--- src/rtl/piso_serializer.sv ---
// -----------------------------------------------------------------------------
// piso_serializer
//
// Parallel-in / serial-out serializer with a valid/ready load handshake and a
// per-bit consume enable (ser_en) on the serial side. A word accepted in one
// cycle shows its first bit on dout in the next cycle. A new word can be taken
// in the same cycle the last bit of the current word is consumed, so
// back-to-back words stream with no idle bit between them.
//
// Parameters
//   DATA_W     parallel word width (2..32)
//   MSB_FIRST  1: bit DATA_W-1 leaves first, 0: bit 0 leaves first
//
// Ports
//   clk         clock, all state changes on the rising edge
//   rst         synchronous reset, active low
//   in_valid    in_data holds a word offered for loading
//   in_data     parallel word
//   in_ready    word offered this cycle is accepted (combinational on ser_en)
//   ser_en      downstream consumes the current serial bit; 0 = stall
//   dout        serial data bit
//   dout_valid  dout carries a word bit
//   dout_first  dout is the first bit of its word
//   dout_last   dout is the last bit of its word
// -----------------------------------------------------------------------------
module piso_serializer #(
  parameter int DATA_W    = 4,
  parameter bit MSB_FIRST = 1'b1
) (
  input  logic              clk,
  input  logic              rst,
  input  logic              in_valid,
  input  logic [DATA_W-1:0] in_data,
  output logic              in_ready,
  input  logic              ser_en,
  output logic              dout,
  output logic              dout_valid,
  output logic              dout_first,
  output logic              dout_last
);

  localparam int              CNT_W    = $clog2(DATA_W);
  localparam logic [CNT_W-1:0] CNT_LAST = CNT_W'(DATA_W - 1);

  typedef enum logic {
    IDLE  = 1'b0,
    SHIFT = 1'b1
  } state_t;

  state_t              state_reg, state_next;
  logic [DATA_W-1:0]   shreg_reg, shreg_next;
  logic [CNT_W-1:0]    cnt_reg, cnt_next;

  logic [DATA_W-1:0]   shreg_shifted;
  logic                at_last;
  logic                accept;

  // ---------------------------------------------------------------------------
  // Shift network: every bit moves one place toward the output end and the
  // vacated position at the far end fills with zero.
  // ---------------------------------------------------------------------------
  generate
    for (genvar gi = 0; gi < DATA_W; gi++) begin : g_shift
      if (MSB_FIRST) begin : g_msb
        if (gi == 0) begin : g_fill
          assign shreg_shifted[gi] = 1'b0;
        end else begin : g_move
          assign shreg_shifted[gi] = shreg_reg[gi-1];
        end
      end else begin : g_lsb
        if (gi == DATA_W - 1) begin : g_fill
          assign shreg_shifted[gi] = 1'b0;
        end else begin : g_move
          assign shreg_shifted[gi] = shreg_reg[gi+1];
        end
      end
    end
  endgenerate

  assign at_last = (cnt_reg == CNT_LAST);

  // A word may be taken while idle, or while the last bit of the current word
  // is being consumed; the latter is what removes the bubble between words.
  assign in_ready = (state_reg == IDLE) ||
                    ((state_reg == SHIFT) && at_last && ser_en);
  assign accept   = in_valid && in_ready;

  // ---------------------------------------------------------------------------
  // Next-state and output logic
  // ---------------------------------------------------------------------------
  always_comb begin
    state_next = state_reg;
    shreg_next = shreg_reg;
    cnt_next   = cnt_reg;
    dout       = 1'b0;
    dout_valid = 1'b0;
    dout_first = 1'b0;
    dout_last  = 1'b0;

    case (state_reg)
      IDLE: begin
        if (accept) begin
          shreg_next = in_data;
          cnt_next   = '0;
          state_next = SHIFT;
        end
      end

      SHIFT: begin
        // Outputs depend only on registered state, so they hold steady
        // across a stall without any extra capture logic.
        dout       = MSB_FIRST ? shreg_reg[DATA_W-1] : shreg_reg[0];
        dout_valid = 1'b1;
        dout_first = (cnt_reg == '0);
        dout_last  = at_last;

        if (ser_en) begin
          if (!at_last) begin
            shreg_next = shreg_shifted;
            cnt_next   = cnt_reg + CNT_W'(1);
          end else if (accept) begin
            shreg_next = in_data;
            cnt_next   = '0;
          end else begin
            cnt_next   = '0;
            state_next = IDLE;
          end
        end
      end

      default: begin
        state_next = IDLE;
        cnt_next   = '0;
      end
    endcase
  end

  // ---------------------------------------------------------------------------
  // State registers
  // ---------------------------------------------------------------------------
  always_ff @(posedge clk) begin
    if (!rst) begin
      state_reg <= IDLE;
      shreg_reg <= '0;
      cnt_reg   <= '0;
    end else begin
      state_reg <= state_next;
      shreg_reg <= shreg_next;
      cnt_reg   <= cnt_next;
    end
  end

endmodule

--- config.mk ---
export PLATFORM = ihp-sg13g2
export DESIGN_NAME = piso_serializer
export DESIGN_NICKNAME = d
export VERILOG_FILES = /design/src/rtl/piso_serializer.sv
export SDC_FILE = /design/constraint.sdc
export NUM_CORES = 1
export LEC_CHECK = 0
export BUFFER_PORTS_ARGS = -buffer_cell sg13g2_buf_2
export CORE_AREA = 30 30 93 96
export DETAILED_ROUTE_END_ITERATION = 8
export DIE_AREA = 0 0 123 126
export PLACE_DENSITY = 0.37
export SYNTH_ARGS = -nofsm -noshare
export SYNTH_HDL_FRONTEND = slang
export SYNTH_SLANG_ARGS = --single-unit
--- constraint.sdc ---
create_clock -name clk -period 0.8 [get_ports clk]
set_input_delay 0.08 -clock clk [delete_from_list [all_inputs] [get_ports clk]]
set_output_delay 0.08 -clock clk [all_outputs]
set_load 0.01 [all_outputs]
==> results_dict.tcl, run 1 <==
set metrics [dict create \
    status "complete, no violations" \
    portBuffers 12 \
    layout_setup_ws_ns 0.04137 \
    yosysSeqAreaShare_pct 47.85 \
    drt.antenna.violating_nets 0 \
    cp-endpoint "shreg_reg[3]" \
    ys_top_cells_by_area "dfrbpq_1 (48%), nor2_1 (8.1%), a21oi_1 (6.3%)" \
    worstSetupEndpointType "flip-flop" \
    wl_per_cell_um 21.00 \
    cp-startpoint "cnt_reg[0]" \
    syn-instance-count 48 \
    syn2layout_area_growth_pct 36.20 \
    antenna_found_initial 0 \
    via_per_inst 4.808 \
    tightest_slew_ns 0.1571 \
    worst-path-stages 4 \
    rsz0062_at_grt "yes" \
    synth_warnings 1 \
    reg2reg_depth 4 \
    clock.fmax_mhz 1318 \
    largest_reg_flops 4 \
    crit_chain "nand3_1 > a21o_2 > nor2_2 > nor3_1" \
    yosys.area.top_type_share_pct 47.85 \
    n_fill_cell 291 \
    cts_made_buffers 3 \
    floorplan.initialDensity_pct 17.87 \
    hold_class "primary input to flip-flop" \
    maxCapViolations 0 \
    fin_crit_sh_pct 94.83 \
    grt_max_degree 8 \
    die_h_um 126 \
    fin_skew_ns 0.002199 \
    core-area_um2 4010 \
    dp_cells 69 \
    post_route_cells_drive_above_1_share_pct 34.62 \
    ys_seq_elements 7 \
    slew_viol_final 0 \
    numClockSinks 7 \
    yosys.cell_types.count 16 \
    max_slew_margin_pct 93.74 \
    cts-root-buf "buf_2" \
    routabilityCongestion 0.4998 \
    vias 375 \
    diodes 0 \
    final.min_clock_period_ns 0.7586 \
    timing.critical_path.max_delay_family "flip-flops" \
    first_pass_iters 3 \
    syn_avg_cell_area_um2 14.93 \
    grt_pass1_vias 422 \
    yosysTopAreaCell "dfrbpq_1" \
    grt_pass1_wl_mm 2.498 \
    r2r-end "shreg_reg[3]" \
    worstPathMaxFanout 6 \
    fin_cells 78 \
    die_w_um 123 \
    worstPathRequired_ns 0.84 \
    cp.arrival_ns 0.80 \
    power_density_nw_per_um2 790.5 \
    synth_area_um2 716.7 \
    pin_count 13 \
    pre_cts_slack_ns 0.03100 \
    hold_viol 0 \
    layout.nets 87 \
    n_tap_cell 0 \
    setup_viol 0 \
    routed_wl_mm 1.638 \
    grt_use_total_pct 1.521 \
    clk_pin_slew_ns 0.05 \
    critPathKind "flip-flop to flip-flop" \
    ir_drop_mv 4.736 \
    dieArea_um2 15500 \
    gr-total-overflow 0 \
    insertion_delay_ns 0.15 \
    timing.critical_path.slowest_stage_cell "dfrbpq_2" \
    slowest_delay_ns 0.22 \
    hold_start "in_data[0]" \
    drc 0 \
    cts_tree "done" \
    path_buf_inv 0 \
    htree_levels 1 \
    hpwl_mm 1.323 \
    fp-row-count 17 \
    timing.hold.ws_ns 0.1019 \
    drt_iter0_drc 5 \
    ff2ff_setup_slack_ns 0.04 \
    p_leak_nw 191.9 \
    startpoint_type "flip-flop" \
    r2r-start "cnt_reg[0]" \
    drv_fanout 0 \
    cts_max_path_buffers 2 \
]
==> what timing repair did <==
action | 4_1_cts | 5_1_grt
cloned | 0 | 0
pin swaps | 1 | 3
hold buffers | 0 | 0
hold endpoints to repair | 0 | 0
resized for setup | 1 | 9
setup buffers | 1 | 4
setup endpoints to repair | 1 | 9
==> layout by cell type, fill, tap and decap left out, drive strengths merged <==
cell,count
o21ai,5
and2,3
inv,5
dfrbpq,7
nor2,8
nand3b,2
nor3,4
a21o,1
nand4,1
nand2,3
mux2,1
nand3,2
tiehi,7
buf,24
a21oi,5
==> worst min-delay path, stage by stage <==
cell	delay, ns
buf_2	0.06
nand2_1	0.03
o21ai_1	0.05
==> Yosys cell counts <==
cell	instances
inv_1	4
o21ai_1	5
and2_1	2
a21oi_1	5
nand3b_1	2
nor3_1	4
nand4_1	1
dfrbpq_1	7
nand2_1	3
buf_8	1
a21o_1	1
nor2_1	8
nand3_1	2
tiehi	1
mux2_1	1
and2_2	1
==> area by class of cell <==
type	instances	area [um^2]	share of cell area, %
clock buffer	3	27.22	2.788
clock inverter	1	5.443	0.5576
inverter	4	21.77	2.230
multi-input combinational	35	344.7	35.32
sequential	7	348.4	35.69
tie	7	50.80	5.204
timing repair buffer	21	177.8	18.22
==> how the worst min path moves through the flow <==
stage / end / slack [ns] / cells past startpoint
after global placement: shreg_reg[0] / 0.26 / 3
after floorplan: cnt_reg[0] / 0.17 / 1
final: shreg_reg[0] / 0.10 / 3
after CTS: shreg_reg[0] / 0.09 / 3
after global routing: shreg_reg[2] / 0.10 / 3
after detailed placement: shreg_reg[0] / 0.26 / 3
==> per-layer routing <==
metal	global-route usage (%)	wire length, um
Metal2	2.779	692
Metal5	0	0
Metal4	0	0
Metal3	3.219	946
==> cell families (layout without fill, tap and decap cells) <==
family	Yosys count	count (layout)	synth area share, %
and+or+nand+nor	23	23	27.85
buffers and inverters	5	29	6.329
DFF	7	7	47.85
muxes	1	1	2.532
other	1	7	1.013
AOI/OAI and AO/OA	11	11	14.43
==> per-stage QoR <==
stage                     util, %  TNS, ns  instance area [um^2]  total power [mW]
after floorplan                 -        0                 762.0            0.5689
after global placement      21.86        0                 876.4            0.6089
after detailed placement    21.86        0                 876.4            0.6052
after CTS                   22.94        0                 919.9            0.7718
after global routing        24.34  -0.1142                 976.1            0.8111
final                       24.34        0                 976.1            0.7716
==> where the power goes <==
part,internal (mW),switching [mW]
Combinational,0.0488,0.0517
Clock,0.0778,0.0820
Sequential,0.501,0.00997
Total,0.628,0.144
(Power assumes the default switching activity.)
==> run 2, diff against run 1 <==
- GPL_TIMING_DRIVEN: unset -> 0
- REMOVE_ABC_BUFFERS: unset -> 1
==> run 2 against run 1 <==
Routed wire length is 0.92% higher. Non-clock buffer count is 1 lower. Sequential cell count unchanged. Register-to-register slack about the same. Largest power group unchanged. Critical path type unchanged. Highest routed layer unchanged. Worst hold slack worse by 0.013 ns. Sequential power about the same. Largest cell class unchanged. Clock skew increased by 0.0024 ns. Combinational power hardly changed.
==> results_dict.tcl, run 2 (same netlist as run 1, synthesis figures left out) <==
set metrics [dict create \
    status "complete, no violations" \
    power_density_nw_per_um2 799.0 \
    worstSetupEndpointType "flip-flop" \
    seqPwrFrac_pct 66.1 \
    drt-metal2-wl_um 877 \
    setup_tns_ns 0 \
    drt.antenna.violating_nets 0 \
    first_pass_iters 2 \
    slew_viol_final 0 \
    cts_tree "done" \
    diodes 0 \
    insertion_delay_ns 0.15 \
    grt_max_degree 9 \
    hold_class "primary input to flip-flop" \
    final_cell_mix "buf_2 (15), nor2_1 (8), tiehi (7), buf_1 (7)" \
    vias 368 \
    layout.nets 86 \
    tightest_slew_ns 0.1599 \
    routabilityCongestion 0.4762 \
    n_fill_cell 307 \
    die_w_um 123 \
    path_buf_inv 0 \
    via_per_inst 4.779 \
    worstPathRequired_ns 0.83 \
    final_core_util_pct 24.16 \
    hpwl_mm 1.301 \
    dieArea_um2 15500 \
    final.min_clock_period_ns 0.7626 \
    worstPathMaxFanout 4 \
    p_switching_mw 0.1443 \
    cts_hold_buffers 0 \
    portBuffers 12 \
    hold_viol 0 \
    clkPwrFrac_pct 21.0 \
    floorplan.initialDensity_pct 17.87 \
    syn2layout_area_growth_pct 35.19 \
    rsz0062_at_grt "yes" \
    numClockSinks 7 \
    crit_chain "mux2_1 > and2_2 > nand3b_1 > o21ai_1" \
    pin_count 13 \
    cts_max_path_buffers 2 \
    clock.fmax_mhz 1311 \
    cts-root-buf "buf_2" \
    largest_reg_flops 4 \
    cp.arrival_ns 0.79 \
    drt_iter0_drc 12 \
    startpoint_type "flip-flop" \
    timing.critical_path.slowest_stage_cell "dfrbpq_2" \
    n_tap_cell 0 \
    core-area_um2 4010 \
    fp-row-count 17 \
    final_common_cell "buf_2" \
    p_leak_nw 188.8 \
    maxCapViolations 0 \
    drv_fanout 0 \
    pwr-share-comb_pct 13.0 \
    finalPower_mw 0.7741 \
    ir_drop_mv 5.088 \
    grt_pass1_wl_mm 2.498 \
    critPathKind "flip-flop to flip-flop" \
    routed_wl_mm 1.653 \
    drc 0 \
    fin_skew_ns 0.004634 \
    htree_levels 1 \
    die_h_um 126 \
    wl_per_cell_um 21.47 \
    post_route_cells_drive_above_1_share_pct 29.87 \
    clk_pin_slew_ns 0.05 \
    grt_use_total_pct 1.598 \
    slowest_delay_ns 0.21 \
    timing.critical_path.max_delay_family "simple AND/OR/NAND/NOR gates" \
    p_sw_share_pct 18.63 \
    gr-total-overflow 0 \
    internal-power_mw 0.6297 \
    fin_crit_sh_pct 95.33 \
    cts_made_buffers 3 \
    antenna_found_initial 0 \
    setup_viol 0 \
    wl_metal4_um 0 \
    max_slew_margin_pct 93.62 \
    wl_metal3_um 775 \
    grt_pass1_vias 405 \
]
==> run 2: worst paths after layout <==
| kind | start | end | slack [ns] | depth (start not counted) |
|---|---|---|---|---|
| worst max-delay path | state_reg | shreg_reg[0] | 0.04 | 4 |
| worst min-delay path | in_data[0] | shreg_reg[0] | 0.09 | 3 |
| worst max register to register | state_reg | shreg_reg[0] | 0.04 | 4 |
| worst min register to register | shreg_reg[0] | shreg_reg[0] | 0.31 | 2 |
==> run 2: tightest hold or removal path, cell delays in order <==
cell and delay (ns):
buf_2 0.06, nand2_1 0.03, o21ai_1 0.04
==> run 2: repair_timing <==
action / CTS / global route
pin swaps: 0 / 3
setup endpoints to repair: 8 / 6
setup buffers: 1 / 6
gates resized for setup: 5 / 4
==> run 2: cell type report <==
cell class | instances | area, um^2 | area share, %
inverters | 4 | 23.59 | 2.434
flip-flops and latches | 7 | 348.4 | 35.96
tie cells | 7 | 50.80 | 5.243
repair buffers | 20 | 183.3 | 18.91
clock inverters | 1 | 5.443 | 0.5618
clock buffers | 3 | 27.22 | 2.809
multi-input cells | 35 | 330.2 | 34.08
==> run 2: stage by stage <==
step,hold WS [ns],worst slack (ns),cells,area [um^2]
floorplan,0.1665,-0.01902,53,736.6
global placement,0.2526,-0.09681,65,845.5
detailed placement,0.2534,-0.08401,66,852.8
CTS,0.08261,0.0003896,71,912.6
global route,0.07419,-0.007500,77,968.9
finish,0.08840,0.03739,77,968.9
==> run 2: power groups by stage <==
stage	sequential, mW	combinational [mW]	clock (mW)
floorplan	0.516	0.0441	0
global placement	0.520	0.0803	0
detailed placement	0.517	0.0854	0
CTS	0.512	0.0928	0.172
global route	0.512	0.115	0.185
finish	0.511	0.101	0.162
==> run 2: per-layer routing <==
| layer | share of wire [%] | GRT usage, % |
|---|---|---|
| Metal2 | 53 | 3.944 |
| Metal3 | 47 | 2.611 |
| Metal4 | 0 | 0 |
| Metal5 | 0 | 0 |
==> run 3, diff against run 2 <==
- SETUP_SLACK_MARGIN: unset -> 0.4
- SKIP_CTS_REPAIR_TIMING: unset -> 1
==> run 3 against run 2 <==
Total power is 0.38% higher. Clock power hardly changed. Worst setup slack worse by 0.00093 ns. Critical endpoint unchanged. First-iteration DRC count is 17% lower. Sequential cell count stayed put. Count of clock-buffer cells in the layout stayed put. Via count is 0.54% higher. Combinational power hardly changed. Sequential share of layout area is 0.47 points lower. Worst hold slack hardly changed. Routed wire length is 0.18% lower.
==> results_dict.tcl, run 3 (same netlist as run 1, synthesis figures left out) <==
set metrics [dict create \
    diodes 0 \
    pre_cts_slack_ns -0.08401 \
    grt_pass1_vias 399 \
    final_common_cell "buf_2" \
    routabilityCongestion 0.4762 \
    clk_pin_slew_ns 0.05 \
    antenna_found_initial 0 \
    fin_crit_sh_pct 95.44 \
    n_tap_cell 0 \
    gr-total-overflow 0 \
    post_route_cells_drive_above_1_share_pct 30.77 \
    slowest_delay_ns 0.21 \
    portBuffers 12 \
    largest_reg_flops 4 \
    cts_tree "done" \
    first_pass_iters 2 \
    setup_viol 0 \
    p_leak_nw 188.6 \
    multiInputGateArea_um2 335.7 \
    layout.nets 87 \
    power_density_nw_per_um2 791.7 \
    insertion_delay_ns 0.15 \
    grt_use_total_pct 1.585 \
    floorplan.initialDensity_pct 17.87 \
    crit_chain "mux2_1 > and2_2 > nand3b_1 > o21ai_1" \
    final_cell_mix "buf_2 (15), nor2_1 (8), buf_1 (8)" \
    maxCapViolations 0 \
    cts-root-buf "buf_2" \
    tightest_slew_ns 0.1586 \
    startpoint_type "flip-flop" \
    fp-row-count 17 \
    dieArea_um2 15500 \
    pin_count 13 \
    grt_max_degree 9 \
    wl_per_cell_um 21.15 \
    fin_skew_ns 0.004613 \
    drc 0 \
    drv_fanout 0 \
    routed_wl_mm 1.650 \
    clock.fmax_mhz 1310 \
    n_fill_cell 304 \
    hold_class "primary input to flip-flop" \
    worstPathMaxFanout 4 \
    hold_viol 0 \
    timing.critical_path.slowest_stage_cell "dfrbpq_2" \
    grt_pass1_wl_mm 2.455 \
    via_per_inst 4.744 \
    vias 370 \
    core-area_um2 4010 \
    layout_setup_ws_ns 0.03646 \
    die_w_um 123 \
    register_area_um2 348.4 \
    cp.arrival_ns 0.80 \
    die_h_um 126 \
    place_area_um2 852.8 \
    drt.antenna.violating_nets 0 \
    ir_drop_mv 5.087 \
    cts_made_buffers 3 \
    finalPower_mw 0.7771 \
    final.min_clock_period_ns 0.7635 \
    hpwl_mm 1.301 \
    critPathKind "flip-flop to flip-flop" \
    syn2layout_area_growth_pct 36.96 \
    drt_iter0_drc 10 \
    htree_levels 1 \
    numClockSinks 7 \
    rsz0062_at_grt "yes" \
    worstPathRequired_ns 0.83 \
    status "complete, no violations" \
    cts_max_path_buffers 2 \
    final_area_um2 981.6 \
    max_slew_margin_pct 93.67 \
    worstSetupEndpointType "flip-flop" \
    slew_viol_final 0 \
    final_core_util_pct 24.48 \
]
[run 3: cell count changes in the layout (fill, tap and decap cells not counted), sizes merged]
cell,previous run,this run
buf,23,24
[run 3: through the flow]
step	TNS, ns	hold WS (ns)	std cells
final	0	0.08827	78
after floorplan	-0.01902	0.1665	53
after detailed placement	-0.2325	0.2534	66
after global routing	-0.0004470	0.07419	78
after CTS	-0.5571	0.08263	70
after global placement	-0.2023	0.2526	65
[run 3: metal layers]
metal | track usage, % | wire length, um
Metal4 | 0 | 0
Metal5 | 0 | 0
Metal2 | 3.944 | 864
Metal3 | 2.566 | 786
[run 3: critical path: cells and delay by family, from the launching register on]
kind | cells | cell delay, ns
AND/OR/NAND/NOR | 2 | 0.22
flip-flops | 1 | 0.21
multiplexers | 1 | 0.17
AO/OA/AOI/OAI | 1 | 0.05
[run 3: worst paths after layout]
path | to | depth (start not counted) | slack (ns) | start
worst max-delay path | shreg_reg[0] | 4 | 0.04 | state_reg
worst min-delay path | shreg_reg[0] | 3 | 0.09 | in_data[0]
worst min register to register | shreg_reg[0] | 2 | 0.31 | shreg_reg[0]
worst max register to register | shreg_reg[0] | 4 | 0.04 | state_reg
[run 3: area by class of cell]
cell class,instances,area share (%)
Timing Repair Buffer,21,19.41
Clock inverter,1,0.5545
Inverter,4,2.403
Multi-Input combinational cell,35,34.20
Tie cell,7,5.176
Sequential cell,7,35.49
Clock buffer,3,2.773
[run 3: where the power goes]
| group | internal, mW | switching [mW] |
|---|---|---|
| clock network | 0.0778 | 0.0843 |
| registers | 0.501 | 0.0104 |
| logic | 0.0522 | 0.0511 |
| total | 0.631 | 0.146 |
